<file path="config.mk">
export PLATFORM = asap7
export DESIGN_NAME = dmem_access_unit
export DESIGN_NICKNAME = d
export VERILOG_FILES = /design/src/rtl/dmem_pkg.sv /design/src/rtl/dmem_align.sv /design/src/rtl/dmem_access_unit.sv
export SDC_FILE = /design/constraint.sdc
export NUM_CORES = 1
export LEC_CHECK = 0
export BUFFER_PORTS_ARGS = -buffer_cell BUFx2_ASAP7_75t_R
export CAP_MARGIN = 20
export CELL_PAD_IN_SITES_DETAIL_PLACEMENT = 0
export CELL_PAD_IN_SITES_GLOBAL_PLACEMENT = 1
export CORE_MARGIN = 1.5
export CORE_UTILIZATION = 41
export CORNER = TC
export CTS_CLUSTER_DIAMETER = 15
export CTS_CLUSTER_SIZE = 20
export DETAILED_ROUTE_END_ITERATION = 8
export PLACE_DENSITY_LB_ADDON = 0.1
export SYNTH_ARGS = -nofsm -noshare
export SYNTH_HDL_FRONTEND = slang
export SYNTH_SLANG_ARGS = --single-unit
</file>
<file path="constraint.sdc">
# times in ps, capacitances in fF
create_clock -name CLK -period 391 [get_ports CLK]
set_clock_uncertainty 20 [all_clocks]
set_input_delay 78.2 -clock CLK [delete_from_list [all_inputs] [get_ports CLK]]
set_output_delay 78.2 -clock CLK [all_outputs]
set_load 1 [all_outputs]
</file>
<file path="src/rtl/dmem_pkg.sv">
// Shared types and constants for the data-memory load/store unit.
// Optional timeout logic in the top is enabled with the DMEM_TIMEOUT_EN macro.
package dmem_pkg;

    typedef enum logic [1:0] {
        S_IDLE = 2'd0,
        S_WAIT = 2'd1,
        S_DONE = 2'd2
    } state_t;

    localparam logic [2:0] F3_B  = 3'b000;
    localparam logic [2:0] F3_H  = 3'b001;
    localparam logic [2:0] F3_W  = 3'b010;
    localparam logic [2:0] F3_BU = 3'b100;
    localparam logic [2:0] F3_HU = 3'b101;

    localparam int TIMEOUT_CYCLES_DEFAULT = 64;

    // Registered bus-side request, cleared to zero outside WAIT.
    typedef struct packed {
        logic        req;
        logic        we;
        logic [29:0] addr;
        logic [3:0]  be;
        logic [31:0] wdata;
    } bus_t;

    // Extends a lane that has already been shifted down to bit 0.
    function automatic logic [31:0] extend_load(input logic [2:0] f3, input logic [31:0] lane);
        logic [31:0] res;
        case (f3)
            F3_B:    res = {{24{lane[7]}}, lane[7:0]};
            F3_H:    res = {{16{lane[15]}}, lane[15:0]};
            F3_W:    res = lane;
            F3_BU:   res = {24'd0, lane[7:0]};
            F3_HU:   res = {16'd0, lane[15:0]};
            default: res = 32'd0;
        endcase
        return res;
    endfunction

endpackage

</file>
<file path="src/rtl/dmem_align.sv">
// Combinational lane logic: store byte enables and replication, load lane
// select/extension, and misaligned/illegal request detection.
module dmem_align
    import dmem_pkg::*;
(
    input  logic        mem_read,
    input  logic        mem_write,
    input  logic [2:0]  func3,
    input  logic [1:0]  addr_lo,
    input  logic [31:0] wdata,
    input  logic [2:0]  ld_func3,
    input  logic [1:0]  ld_off,
    input  logic [31:0] rdata,
    output logic [3:0]  be,
    output logic [31:0] wdata_rep,
    output logic [31:0] load_data,
    output logic        misaligned
);

    logic        bad_align_s;
    logic        f3_ok_s;
    logic [31:0] lane_s;

    // Request decode: width-dependent byte enables, alignment and legality.
    always_comb begin
        be          = 4'b0000;
        wdata_rep   = 32'd0;
        bad_align_s = 1'b0;
        f3_ok_s     = 1'b0;
        case (func3)
            F3_B, F3_BU: begin
                be          = 4'b0001 << addr_lo;
                bad_align_s = 1'b0;
            end
            F3_H, F3_HU: begin
                be          = addr_lo[1] ? 4'b1100 : 4'b0011;
                bad_align_s = addr_lo[0];
            end
            F3_W: begin
                be          = 4'b1111;
                bad_align_s = (addr_lo != 2'b00);
            end
            default: begin
                be          = 4'b0000;
                bad_align_s = 1'b1;
            end
        endcase
        if (mem_write) begin
            f3_ok_s = (func3 == F3_B) || (func3 == F3_H) || (func3 == F3_W);
            case (func3)
                F3_B:    wdata_rep = {4{wdata[7:0]}};
                F3_H:    wdata_rep = {2{wdata[15:0]}};
                F3_W:    wdata_rep = wdata;
                default: wdata_rep = 32'd0;
            endcase
        end else begin
            f3_ok_s = (func3 == F3_B) || (func3 == F3_H) || (func3 == F3_W) ||
                      (func3 == F3_BU) || (func3 == F3_HU);
        end
        misaligned = (mem_read & mem_write) |
                     ((mem_read ^ mem_write) & (~f3_ok_s | bad_align_s));
    end

    // Load path works from the captured width/offset, not the live request.
    always_comb begin
        lane_s    = rdata >> {ld_off, 3'b000};
        load_data = extend_load(ld_func3, lane_s);
    end

endmodule

</file>
<file path="src/rtl/dmem_access_unit.sv">
// Memory-stage load/store unit: IDLE/WAIT/DONE handshake with the data bus.
// Define DMEM_TIMEOUT_EN to add the WAIT-state timeout and BUS_ERROR pulse.
module dmem_access_unit
    import dmem_pkg::*;
#(
    parameter int TIMEOUT_CYCLES = TIMEOUT_CYCLES_DEFAULT
) (
    input  logic        CLK,
    input  logic        RESET_N,
    input  logic        MEM_READ,
    input  logic        MEM_WRITE,
    input  logic [2:0]  FUNC3,
    input  logic [31:0] ADDRESS,
    input  logic [31:0] WRITE_DATA,
    output logic [31:0] DMEM_OUT,
    output logic        BUSYWAIT,
    output logic        MISALIGNED,
    output logic        BUS_ERROR,
    output logic        MEM_REQ,
    output logic        MEM_WE,
    output logic [29:0] MEM_ADDR,
    output logic [3:0]  MEM_BE,
    output logic [31:0] MEM_WDATA,
    input  logic [31:0] MEM_RDATA,
    input  logic        MEM_ACK
);

    state_t      state_q, state_d;
    bus_t        bus_q, bus_d;
    logic [2:0]  ld_f3_q, ld_f3_d;
    logic [1:0]  ld_off_q, ld_off_d;
    logic [31:0] data_q, data_d;

    logic [3:0]  be_s;
    logic [31:0] wdata_rep_s;
    logic [31:0] load_data_s;
    logic        misaligned_s;
    logic        valid_s;

`ifdef DMEM_TIMEOUT_EN
    localparam logic [9:0] TO_LAST = 10'(TIMEOUT_CYCLES - 1);
    logic [9:0]  cnt_q, cnt_d;
    logic        err_q, err_d;
`endif

    dmem_align u_align (
        .mem_read   (MEM_READ),
        .mem_write  (MEM_WRITE),
        .func3      (FUNC3),
        .addr_lo    (ADDRESS[1:0]),
        .wdata      (WRITE_DATA),
        .ld_func3   (ld_f3_q),
        .ld_off     (ld_off_q),
        .rdata      (MEM_RDATA),
        .be         (be_s),
        .wdata_rep  (wdata_rep_s),
        .load_data  (load_data_s),
        .misaligned (misaligned_s)
    );

    assign valid_s = (MEM_READ ^ MEM_WRITE) & ~misaligned_s;

    // Next-state, bus capture and load-data capture.
    always_comb begin
        state_d  = state_q;
        bus_d    = bus_q;
        ld_f3_d  = ld_f3_q;
        ld_off_d = ld_off_q;
        data_d   = data_q;
`ifdef DMEM_TIMEOUT_EN
        cnt_d    = cnt_q;
        err_d    = 1'b0;
`endif
        case (state_q)
            S_IDLE: begin
                if (valid_s) begin
                    state_d       = S_WAIT;
                    bus_d.req     = 1'b1;
                    bus_d.we      = MEM_WRITE;
                    bus_d.addr    = ADDRESS[31:2];
                    bus_d.be      = be_s;
                    bus_d.wdata   = wdata_rep_s;
                    ld_f3_d       = FUNC3;
                    ld_off_d      = ADDRESS[1:0];
                    data_d        = 32'd0;
`ifdef DMEM_TIMEOUT_EN
                    cnt_d         = 10'd0;
`endif
                end else begin
                    state_d = S_IDLE;
                end
            end
            S_WAIT: begin
                if (MEM_ACK) begin
                    state_d = S_DONE;
                    bus_d   = '0;
                    data_d  = bus_q.we ? 32'd0 : load_data_s;
`ifdef DMEM_TIMEOUT_EN
                end else if (cnt_q == TO_LAST) begin
                    state_d = S_DONE;
                    bus_d   = '0;
                    data_d  = 32'd0;
                    err_d   = 1'b1;
                end else begin
                    cnt_d   = cnt_q + 10'd1;
                end
`else
                end else begin
                    state_d = S_WAIT;
                end
`endif
            end
            S_DONE: begin
                state_d = S_IDLE;
            end
            default: begin
                state_d = S_IDLE;
                bus_d   = '0;
                data_d  = 32'd0;
            end
        endcase
    end

    // State and capture registers; reset abandons any in-flight access.
    always_ff @(posedge CLK or negedge RESET_N) begin
        if (!RESET_N) begin
            state_q  <= S_IDLE;
            bus_q    <= '0;
            ld_f3_q  <= 3'd0;
            ld_off_q <= 2'd0;
            data_q   <= 32'd0;
        end else begin
            state_q  <= state_d;
            bus_q    <= bus_d;
            ld_f3_q  <= ld_f3_d;
            ld_off_q <= ld_off_d;
            data_q   <= data_d;
        end
    end

`ifdef DMEM_TIMEOUT_EN
    // Timeout counter and error flag (flag is only ever set for the DONE cycle).
    always_ff @(posedge CLK or negedge RESET_N) begin
        if (!RESET_N) begin
            cnt_q <= 10'd0;
            err_q <= 1'b0;
        end else begin
            cnt_q <= cnt_d;
            err_q <= err_d;
        end
    end
    assign BUS_ERROR = err_q;
`else
    assign BUS_ERROR = 1'b0;
`endif

    // Reset gates the stall so every output except MISALIGNED reads 0 in reset.
    assign BUSYWAIT   = RESET_N & (((state_q == S_IDLE) & valid_s) | (state_q == S_WAIT));
    assign MISALIGNED = misaligned_s;
    assign DMEM_OUT   = (state_q == S_DONE) ? data_q : 32'd0;
    assign MEM_REQ    = bus_q.req;
    assign MEM_WE     = bus_q.we;
    assign MEM_ADDR   = bus_q.addr;
    assign MEM_BE     = bus_q.be;
    assign MEM_WDATA  = bus_q.wdata;

endmodule
</file>
## Word level (Yosys, flattened, before mapping)

Index checks and enable logic that the tools add are counted.

| storage, ports and cells | value |
|---|---|
| bits in registers | 107 |
| input port bits | 104 |
| word-level logic and storage cells | 65 |
| output and inout port bits | 103 |

| operators by class | value |
|---|---|
| reduce and logical (&&, ||, !) cells | 12 |
| bitwise operators | 12 |
| equality and inequality tests | 12 |
| muxes and demuxes | 18 |
| shift-type cells | 2 |

Operators by type and width:

| kind | count |
|---|---|
| one-hot mux 68 bit (3 select lines) | 1 |
| one-hot mux 32 bit (3 select lines) | 2 |
| two-way mux 32 bit | 5 |
| one-hot mux 32 bit (5 select lines) | 1 |
| two-way mux 68 bit | 2 |
| >> shifter 32 x 5 -> 32 bit | 1 |
| == test 3 bit (second input constant) | 4 |
| one-hot mux 4 bit (3 select lines) | 1 |
| == test 3 x 1 -> 1 bit (second input constant) | 2 |
| == test 3 x 2 -> 1 bit (second input constant) | 2 |
| logical NOT 3 bit | 2 |
| bitwise AND 1 bit | 5 |
| logical OR 1 bit | 4 |
| two-way mux 4 bit | 1 |
| inequality test 2 bit (second input constant) | 2 |
| one-hot mux 2 bit (2 select lines) | 1 |
| OR reduction 2 bit | 2 |
| left shift 1 x 2 -> 4 bit (first input constant) | 1 |
| inverter 1 bit | 3 |
| bitwise OR 1 bit | 3 |
| one-hot mux 1 bit (3 select lines) | 1 |
| AND reduction 3 bit | 1 |
| == test 2 x 1 -> 1 bit (second input constant) | 1 |
| == test 2 bit (second input constant) | 1 |
| other kinds (6) | 7 |

## Logic depth before layout (Yosys ltp)

Gate-level depths: netlist (run 1).

| depth | value |
|---|---|
| depth after elaboration | 15 |
| gate-level depth with buffers | 9 |
| gate-level depth less buffers | 5 |

## By module

A second synthesis (run 1) with hierarchy kept.

| second synthesis, totals | value |
|---|---|
| cells, all modules | 924 |
| area total of the unflattened synthesis | 122.676 um^2 |

Modules (own cells, without submodules):

| module | instances | seq. area each (um^2) | area each (um^2) | cells each |
|---|---|---|---|---|
| dmem_access_unit | 1 | 40.562 | 97.307 | 651 |
| dmem_align | 1 | 0.000 | 25.369 | 273 |

## Worst setup path after synthesis (run 1)

No wires, ideal clock.

| timing | value |
|---|---|
| kind | input -> register |
| start point | in FUNC3[1] |
| end point | reg data_q[20] |
| setup time | 28.1 ps |
| setup slack | 72.4 ps |
| path buffers | 3 |
| data required time | 342.9 ps |
| stages on the path | 8 |
| arrival time | 270.5 ps |
| path through | BUFx6f -> AO21x1 -> AOI22x1 -> AO21x1 -> BUFx6f -> NAND2x2 -> BUFx4f -> OAI22x1 |

| on the way | value |
|---|---|
| longest elaborated chain between the ends | 14 |
| elaborated cells between the ends (all ways) | 21 |
| classes of those cells | eq/ne (5); mux (2); bitwise (6); reduce/logical (8) |

RTL lines:

| what | line | RTL |
|---|---|---|
| start, declared | dmem_access_unit.sv:12 | `input logic [2:0] FUNC3,` |
| == test 3 x 1 -> 1 bit / logical NOT 3 bit (equally long branches) | dmem_align.sv:30, dmem_align.sv:49, dmem_align.sv:57 |  |
| logical OR 1 bit (2 in a row) | dmem_align.sv:49, dmem_align.sv:57 |  |
| logical OR 1 bit | dmem_align.sv:57 | `f3_ok_s = (func3 == F3_B) \|\| (func3 == F3_H) \|\| (func3 == F3_W) \|\|` |
| logical OR 1 bit | dmem_align.sv:58 | `(func3 == F3_BU) \|\| (func3 == F3_HU);` |
| two-way mux 1 bit | dmem_align.sv:48 | `if (mem_write) begin` |
| inverter 1 bit | dmem_align.sv:61 | `((mem_read ^ mem_write) & (~f3_ok_s \| bad_align_s));` |
| bitwise OR 1 bit (*) | dmem_align.sv:61 |  |
| bitwise AND 1 bit (*) | dmem_align.sv:61 |  |
| bitwise OR 1 bit (*) | dmem_align.sv:60 | `misaligned = (mem_read & mem_write) \|` |
| inverter 1 bit (*) | dmem_access_unit.sv:61 | `assign valid_s = (MEM_READ ^ MEM_WRITE) & ~misaligned_s;` |
| bitwise AND 1 bit (*) | dmem_access_unit.sv:61 |  |
| inequality test 2 bit (no source line) (*) | -- |  |
| AND reduction 3 bit (no source line) (*) | -- |  |
| end signal, assigned | dmem_access_unit.sv:137 | `data_q <= data_d;` |
| end, declared | dmem_access_unit.sv:32 | `logic [31:0] data_q, data_d;` |

Mark *: on every way between the ends. The rest lies on a longest branch, timed or not.
A chain may end at the register's enable or synchronous reset.

## Final worst setup path (run 1)

| timing | value |
|---|---|
| start point | reg state_q[0] |
| end point | out BUSYWAIT |

| on the way | value |
|---|---|
| longest elaborated chain between the ends | 4 |
| elaborated cells between the ends (all ways) | 5 |
| classes of those cells | eq/ne (1); bitwise (3); reduce/logical (1) |

RTL lines:

| what | line | RTL |
|---|---|---|
| start, declared | dmem_access_unit.sv:28 | `state_t state_q, state_d;` |
| start signal, assigned | dmem_access_unit.sv:133 | `state_q <= state_d;` |
| logical NOT 2 bit | dmem_access_unit.sv:158 | `assign BUSYWAIT = RESET_N & (((state_q == S_IDLE) & valid_s) \| (state_q == S_WAIT));` |
| bitwise AND 1 bit | dmem_access_unit.sv:158 |  |
| bitwise OR 1 bit (*) | dmem_access_unit.sv:158 |  |
| bitwise AND 1 bit (*) | dmem_access_unit.sv:158 |  |
| end, declared | dmem_access_unit.sv:16 | `output logic BUSYWAIT,` |

Marks and branches as above.

==> flow_summary.json, run 1 <==
{
  "rsz0062_at_grt": "false",
  "fin_crit_sh_pct": 96.6,
  "diodes": 0,
  "synth-seq-cells": 107,
  "grt_max_degree": 108,
  "hold_start": "ADDRESS[16]",
  "required_ps": 293,
  "grt_usage_pct": 8.89,
  "synth_cell_types": 31,
  "power.density_mw_per_mm2": 9170,
  "whs_ps": 14.9,
  "outcome": "completed",
  "cts_tree": "built",
  "synth-adder-area-share_pct": 0,
  "dp.cells": 1051,
  "crit_start": "state_q[0]",
  "dp_hpwl_um": 1890,
  "synth_compound_area_share_pct": 26.9,
  "setup_viol": 0,
  "synth_area_leader_cell": "DFFASRHQNx1",
  "drv_cap": 0,
  "syn_inst": 662,
  "io_pins": 207,
  "via_per_inst": 6.90,
  "clkTransAtPathRegs_ps": 33,
  "slew_headroom_pct": 43.9,
  "num-nets-final": 1062,
  "cp-start-kind": "register",
  "die_x_um": 17.8,
  "wl_per_cell_um": 2.25,
  "grt_remaining_overflow": 0,
  "ant_nets": 0,
  "place.gp.congestion": 0.571,
  "leakagePower_uw": 0.0800,
  "die_height_um": 17.8,
  "yosys_most_used_dff": "DFFASRHQNx1",
  "area_delta_synth_final_pct": 25.2,
  "fp.coreArea_um2": 216,
  "cp_max_fo": 8,
  "grt_pass1_vias": 6951,
  "hold_viol": 0,
  "cts_max_level": 3,
  "via_count": 7385,
  "ys_top_cells_by_area": "DFFASRHQNx1 (45%), AO21x1 (11%), AND3x1 (6.1%)",
  "arrival_ps": 280,
  "syn_area_um2": 90.4,
  "reg2reg_from": "ld_off_q[1]",
  "cts_max_path_buffers": 2,
  "yosysWarnings": 1,
  "clkSinkCount": 107,
  "synthArstFlopShare_pct": 100,
  "maxSlewViolCount": 0,
  "tns_ps": 0,
  "drt-total-wl_um": 2410,
  "dr.pass1.iters": 4,
  "drtIter0Drc": 139,
  "synth_comb_area_leader": "compound AO/OA/AOI/OAI gates",
  "finalCriticalPeriod_ps": 378,
  "rows": 54,
  "hold_class": "in -> reg",
  "grt_pass1_wl_um": 3680,
  "yosys.area_share.xor_xnor_pct": 0.177,
  "initial_utilization_pct": 41.9,
  "synth_top_area_share_pct": 44.9,
  "max_freq_mhz": 2650,
  "ys_seq_area_share_pct": 44.9,
  "instances_no_fill": 1071,
  "drc_errors": 0,
  "syn_avg_cell_area_um2": 0.137,
  "root_buffer": "BUFx4",
  "dieArea_um2": 319,
  "tightestPinTransition_ps": 179,
  "drive_gt1_share_pct": 35.0,
  "peakVddDrop_mv": 2.77,
  "yosys.area_share.simple_pct": 18.2,
  "clock_latency_ps": 68,
  "critPathCaptureType": "output pin",
  "crit_type": "reg -> out",
  "cts_buffers": 9,
  "io_buffers": 205
}
[area by class of cell]
class / count / area (um2)
inverter: 97 / 4.24
tap: 108 / 3.15
timing repair buffer: 228 / 17.4
sequential: 107 / 40.6
multi-input combinational: 407 / 41.1
clock inverter: 5 / 0.773
fill: 1270 / 103
clock buffer: 11 / 1.17
tie: 108 / 4.72
[state kept, by name (all words and copies together) (netlist names)]
register and count:
MEM_ADDR 30, MEM_BE 4, MEM_REQ 1, MEM_WDATA 32, MEM_WE 1, data_q 32
ld_f3_q 3, ld_off_q 2, state_q 2
[worst max-delay path, stage by stage, from the launching register on]
cell and delay [ps]:
DFFASRHQNx1 85, AND2x2 36, AND2x4 24, AND2x4 22
OA21x2 23, BUFx2 20
[path summary, 6_finish.rpt]
path	depth (start not counted)	to	slack, ps
min in group asynchronous	2	MEM_WDATA[29]	27
setup reg to reg	5	data_q[29]	39
max in group asynchronous	2	data_q[30]	276
hold reg to reg	1	data_q[22]	37
hold / removal	3	MEM_ADDR[14]	15
setup / recovery	5	BUSYWAIT	13
[cell families (layout without fill, tap and decap cells)]
group | Yosys count | count (layout)
AO/OA/AOI/OAI | 221 | 221
AND/OR/NAND/NOR | 185 | 185
XOR/XNOR | 1 | 1
other | 2 | 108
flip-flops | 107 | 107
buffers and inverters | 146 | 341
[placed cells by master, fill, tap and decap left out, types with 2 or more instances in the layout]
cell | Yosys | layout
AND2x2 | 34 | 32
AND2x4 | 1 | 3
AND3x1 | 63 | 63
AND4x1 | 2 | 2
AO21x1 | 109 | 108
AO22x1 | 16 | 16
AO31x2 | 8 | 8
AO32x1 | 25 | 25
AOI22x1 | 2 | 2
BUFx2 | 32 | 206
BUFx3 | 8 | 17
BUFx4 | 0 | 9
BUFx6f | 6 | 5
DFFASRHQNx1 | 107 | 107
INVx1 | 97 | 97
INVx6 | 0 | 2
NAND2x1 | 28 | 27
NAND2x2 | 1 | 2
NOR2x1 | 50 | 50
OA211x2 | 39 | 39
OA21x2 | 5 | 5
OAI22x1 | 16 | 16
OR3x1 | 2 | 2
TIEHIx1 | 1 | 107
[layer usage]
metal | global-route usage (%) | part of all wire, % | wire, um | vias up
M7 | 0 | 0 | 0 | -
M6 | 0 | 0 | 0 | 0
M5 | 3.63 | 6.0 | 144 | 0
M4 | 3.60 | 10 | 247 | 145
M3 | 18.1 | 49 | 1180 | 507
M2 | 18.4 | 35 | 842 | 3980
M1 | - | - | - | 2753
[cell usage after synthesis (all sizes together), types with 2 or more instances]
master and n:
OAI22 16, NAND2 29, DFFASRHQN 107, AO31 8, OA211 39, AND2 35, OR3 2, NOR2 50
AO22 16, AO21 109, BUF 49, AND3 63, AO32 25, AOI22 2, OA21 5, AND4 2
INV 97
[report_power, final]
| group | total [uW] | internal [uW] | switching (uW) |
|---|---|---|---|
| Combinational | 482 | 226 | 256 |
| Clock | 181 | 62.0 | 119 |
| Sequential | 374 | 334 | 40.3 |
| Total | 1040 | 623 | 415 |
[what timing repair did]
item | 4_1_cts | 5_1_grt
endpoints found under the setup margin | 27 | 21
pin swaps | 2 | 2
setup buffers | 1 | 2
hold buffers | 0 | 1
resized for setup | 3 | 1
hold endpoints to repair | 0 | 1
[metrics by stage]
| step | setup WS (ps) | total power, uW | utilization (%) | instance area, um2 |
|---|---|---|---|---|
| 6_report | 13.2 | 1040 | 52.4 | 113 |
| 4_1_cts | 0.196 | 1040 | 52.3 | 113 |
| 5_1_grt | 0.765 | 1080 | 52.4 | 113 |
| 3_3_place_gp | 33.6 | 860 | 51.3 | 111 |
| 3_5_place_dp | 27.4 | 864 | 51.3 | 111 |
| 2_1_floorplan | 72.4 | 750 | - | 95.0 |
Note: power is estimated with default switching activity, not from simulation.
==> run 2, diff against run 1 <==
CORE_UTILIZATION = 45   (was 41)
clock period = 480 ps   (was 391 ps; I/O delays follow)
==> run 2 against run 1 <==
- first-iteration DRC count grew 30%
- non-clock buffer count fell by 10
- core utilization up 3.9 points
- sequential cell count unchanged
- design area decreased by 1.0%
- register-to-register slack improved by 93 ps
- critical path depth increased by 1
- sequential share of layout area rose by 0.36 points
- largest power group unchanged
==> flow_summary.json, run 2 (synthesis results as in run 1) <==
{
  "m2Wirelength_um": 766,
  "final_util_pct": 56.4,
  "cts_max_level": 3,
  "power.density_mw_per_mm2": 7500,
  "cts_max_path_buffers": 2,
  "rrSetupSlack_ps": 131,
  "place.gp.congestion": 0.609,
  "critPathCaptureType": "output pin",
  "root_buffer": "BUFx4",
  "setup_viol": 0,
  "grt_usage_pct": 9.44,
  "peakVddDrop_mv": 2.36,
  "reg2reg_depth": 5,
  "fin_crit_sh_pct": 86.9,
  "maxSlewViolCount": 0,
  "dieArea_um2": 295,
  "rr_endpoint": "data_q[25]",
  "cp-start-kind": "primary input",
  "drc_errors": 0,
  "rows": 52,
  "fp.coreArea_um2": 199,
  "io_pins": 207,
  "final_area_um2": 112,
  "rsz0062_at_grt": "false",
  "wl_m3_um": 1140,
  "cts-resized-gates": 0,
  "drt-total-wl_um": 2350,
  "tns_ps": 0,
  "diodes": 0,
  "clock_latency_ps": 69,
  "slowest_stage": "OR4x1",
  "grt_pass1_wl_um": 3620,
  "cts_setup_buffers": 0,
  "die_height_um": 17.2,
  "drive_gt1_share_pct": 34.2,
  "max_freq_mhz": 2400,
  "hold_start": "MEM_ACK",
  "arrival_ps": 301,
  "clkSinkCount": 107,
  "cts_buffers": 9,
  "critPathMostFrequentCell": "BUFx2",
  "initial_utilization_pct": 45.5,
  "hold_viol": 0,
  "dr.pass1.iters": 4,
  "hold_end": "state_q[1]",
  "slew_headroom_pct": 42.8,
  "final_cell_mix": "BUFx2 (204), AO21x1 (108), DFFASRHQNx1 (107), TIEHIx1 (107), INVx1 (97)",
  "wl_per_cell_um": 2.22,
  "layout_commonest_cell": "BUFx2",
  "dpl_cell_area_um2": 110,
  "area_delta_synth_final_pct": 23.9,
  "via_count": 7285,
  "ant_nets": 0,
  "whs_path_depth": 2,
  "cp_max_fo": 20,
  "reg2reg_from": "ld_off_q[0]",
  "slowest_delay_ps": 51,
  "hold_buffers": 0,
  "m4WireLength_um": 285,
  "via_per_inst": 6.89,
  "required_ps": 364,
  "outcome": "completed",
  "grt_max_degree": 64,
  "io_buffers": 205,
  "num-nets-final": 1052,
  "die_x_um": 17.2,
  "crit_type": "in -> out",
  "tightestPinTransition_ps": 183,
  "cts_tree": "built",
  "crit_path_cell_trace": "BUFx2 -> OR4x1 -> AOI22x1 -> AND2x2 -> OA21x2 -> BUFx2",
  "dp_hpwl_um": 1840,
  "drv_cap": 0,
  "finalCriticalPeriod_ps": 417,
  "grt_pass1_vias": 6967,
  "clkTransAtPathRegs_ps": 32,
  "drtIter0Drc": 181,
  "leakagePower_uw": 0.0779,
  "grt_remaining_overflow": 0,
  "hold_class": "in -> reg"
}
==> run 2: cell count changes in the layout (fill, tap and decap cells not counted), sizes merged <==
cell,before,now
BUF,239,228
CKINVDC,1,2
==> run 2: cell type report <==
type | count | area (um2)
clock inverter | 6 | 1.06
fill | 1171 | 86.7
tie | 108 | 4.72
timing repair buffer | 218 | 16.3
multi-input combinational | 407 | 41.0
inverter | 97 | 4.24
sequential | 107 | 40.6
clock buffer | 10 | 1.12
tap | 104 | 3.03
==> run 2: worst max path at each step <==
stage	start	to	slack, ps	cells past startpoint
floorplan	FUNC3[1]	BUSYWAIT	140	5
global placement	FUNC3[0]	MEM_ADDR[19]	66	7
detailed placement	FUNC3[0]	MEM_ADDR[12]	59	7
CTS	FUNC3[0]	BUSYWAIT	65	6
global route	FUNC3[0]	BUSYWAIT	57	6
finish	FUNC3[0]	BUSYWAIT	63	6
==> run 2: critical path, delay by kind of cell <==
family          cells  cell delay (ps)
buf+inv             2               58
simple gates        2               85
compound gates      2               58
==> run 2: per-layer routing <==
| layer | track usage (%) | vias to the layer above |
|---|---|---|
| M5 | 4.48 | 4 |
| M4 | 3.99 | 152 |
| M3 | 18.9 | 543 |
| M1 | - | 2733 |
| M6 | 0 | 0 |
| M7 | 0 | - |
| M2 | 18.9 | 3853 |
==> run 2: power by group <==
| part | internal (uW) | switching (uW) |
|---|---|---|
| logic | 180 | 206 |
| clock network | 51.4 | 97.7 |
| registers | 272 | 32.6 |
==> run 2: metrics by stage <==
step	power, uW	cells	worst slack, ps	hold WS, ps
6_report	840	1057	62.8	22.3
5_1_grt	875	1057	57.1	16.9
4_1_cts	845	1057	64.7	19.6
3_5_place_dp	699	1041	59.1	39.0
3_3_place_gp	695	1041	65.6	39.0
2_1_floorplan	611	768	140	37.3
==> run 3, diff against run 2 <==
CORE_UTILIZATION = 41   (was 45)
clock period = 390 ps   (was 480 ps; I/O delays follow)
==> run 3 against run 2 <==
- setup slack lost 49 ps
- sequential power grew 23%
- first-iteration DRC count shrank 12%
- sequential cell count is the same
- critical endpoint unchanged
- largest power group unchanged
==> flow_summary.json, run 3 (synthesis results as in run 1) <==
{
  "dr.pass1.iters": 4,
  "via_per_inst": 6.88,
  "setup_viol": 0,
  "finalCriticalPeriod_ps": 376,
  "reg2reg_from": "ld_off_q[0]",
  "grt_remaining_overflow": 0,
  "slowest_delay_ps": 78,
  "regArea_um2": 40.6,
  "via_count": 7371,
  "crit_buf_inv": 1,
  "die_height_um": 17.8,
  "initial_utilization_pct": 41.9,
  "crit_path_cell_trace": "AND2x2 -> AND2x4 -> AND2x2 -> OA21x2 -> BUFx2",
  "hold_start": "ADDRESS[11]",
  "tightestPinTransition_ps": 172,
  "outcome": "completed",
  "maxSlewViolCount": 0,
  "power.density_mw_per_mm2": 9300,
  "drv_cap": 0,
  "fp.coreArea_um2": 216,
  "crit_family": "simple AND/OR/NAND/NOR gates",
  "ant_nets": 0,
  "rsz0062_at_grt": "false",
  "hold_viol": 0,
  "drt-total-wl_um": 2390,
  "cts_tree": "built",
  "hold_class": "in -> reg",
  "drc_errors": 0,
  "cts_buffers": 9,
  "grt_max_degree": 108,
  "arrival_ps": 278,
  "whs_ps": 12.4,
  "leakagePower_uw": 0.0802,
  "peakVddDrop_mv": 2.67,
  "grt_pass1_wl_um": 3660,
  "dp_hpwl_um": 1890,
  "io_buffers": 205,
  "final_cell_mix": "BUFx2 (205), AO21x1 (108), DFFASRHQNx1 (107), TIEHIx1 (107), INVx1 (97)",
  "cts_max_level": 3,
  "dieArea_um2": 319,
  "critPathCaptureType": "output pin",
  "clock_latency_ps": 68,
  "multi_input_area_um2": 41.1,
  "num-nets-final": 1063,
  "rows": 54,
  "worst_slack_ps": 14.0,
  "drtIter0Drc": 160,
  "area_delta_synth_final_pct": 25.3,
  "rr_endpoint": "data_q[16]",
  "grt_usage_pct": 8.85,
  "cp-start-kind": "register",
  "wl_per_cell_um": 2.23,
  "slew_headroom_pct": 46.2,
  "drive_gt1_share_pct": 35.1,
  "layout_commonest_cell": "BUFx2",
  "cp_max_fo": 8,
  "rrSetupSlack_ps": 42,
  "io_pins": 207,
  "dp_slack_ps": 26.6,
  "max_freq_mhz": 2660,
  "crit_type": "reg -> out",
  "fin_crit_sh_pct": 96.4,
  "required_ps": 292,
  "grt_pass1_vias": 7053,
  "nFillCells": 1266,
  "diodes": 0,
  "die_x_um": 17.8,
  "root_buffer": "BUFx4",
  "critPathMostFrequentCell": "AND2x2",
  "place.gp.congestion": 0.572,
  "hold_end": "MEM_ADDR[9]",
  "slowest_stage": "DFFASRHQNx1",
  "clkTransAtPathRegs_ps": 35,
  "whs_path_depth": 3,
  "reg2reg_depth": 6,
  "clkSinkCount": 107,
  "cts_max_path_buffers": 2
}
-- run 3: stage by stage --
step	power [uW]	cells	TNS [ps]	utilization, %	cell area [um2]
after floorplan	752	768	0	-	95.0
after detailed placement	868	1052	0	51.3	111
final	1050	1072	0	52.5	113
after global placement	864	1052	0	51.3	111
after global routing	1100	1072	0	52.5	113
after CTS	1060	1068	-4.42	52.3	113
-- run 3: metal layers --
layer	global-route usage, %	vias to the layer above	wire, um
M1	-	2755	-
M5	3.63	0	139
M3	18.3	457	1180
M7	0	-	0
M6	0	0	0
M4	3.77	140	246
M2	17.7	4019	822
-- run 3: layout make-up --
class | count | area share (%)
Multi-Input combinational cell | 407 | 36.3
Clock inverter | 5 | 0.695
Inverter | 97 | 3.75
Tap cell | 108 | 2.78
Clock buffer | 11 | 1.17
Sequential cell | 107 | 35.8
Tie cell | 108 | 4.17
Timing Repair Buffer | 229 | 15.4
-- run 3: tightest hold or removal path: stages --
cell and delay [ps]:
BUFx2 15, AND3x1 14, AO21x1 17
-- run 3: what timing repair did --
item,in CTS,in global routing
hold endpoints to repair,0,1
pin swaps,0,2
setup endpoints to repair,27,23
gates cloned,0,0
gates resized for setup,1,1
setup buffers,0,3
hold buffers,0,1
-- run 3: how the worst max path moves through the flow --
| stage | start | to | cells after the start |
|---|---|---|---|
| 2_1_floorplan | FUNC3[1] | data_q[20] | 8 |
| 3_3_place_gp | FUNC3[1] | MEM_ADDR[13] | 8 |
| 3_5_place_dp | FUNC3[1] | MEM_ADDR[16] | 8 |
| 4_1_cts | state_q[0] | BUSYWAIT | 5 |
| 5_1_grt | state_q[1] | BUSYWAIT | 5 |
| 6_report | state_q[1] | BUSYWAIT | 5 |
-- run 3: where the power goes --
part | switching [uW] | leakage (uW) | internal [uW] | total [uW]
Combinational | 258 | 0.0615 | 228 | 486
Clock | 120 | 0.00251 | 73.5 | 194
Sequential | 38.6 | 0.0162 | 335 | 374
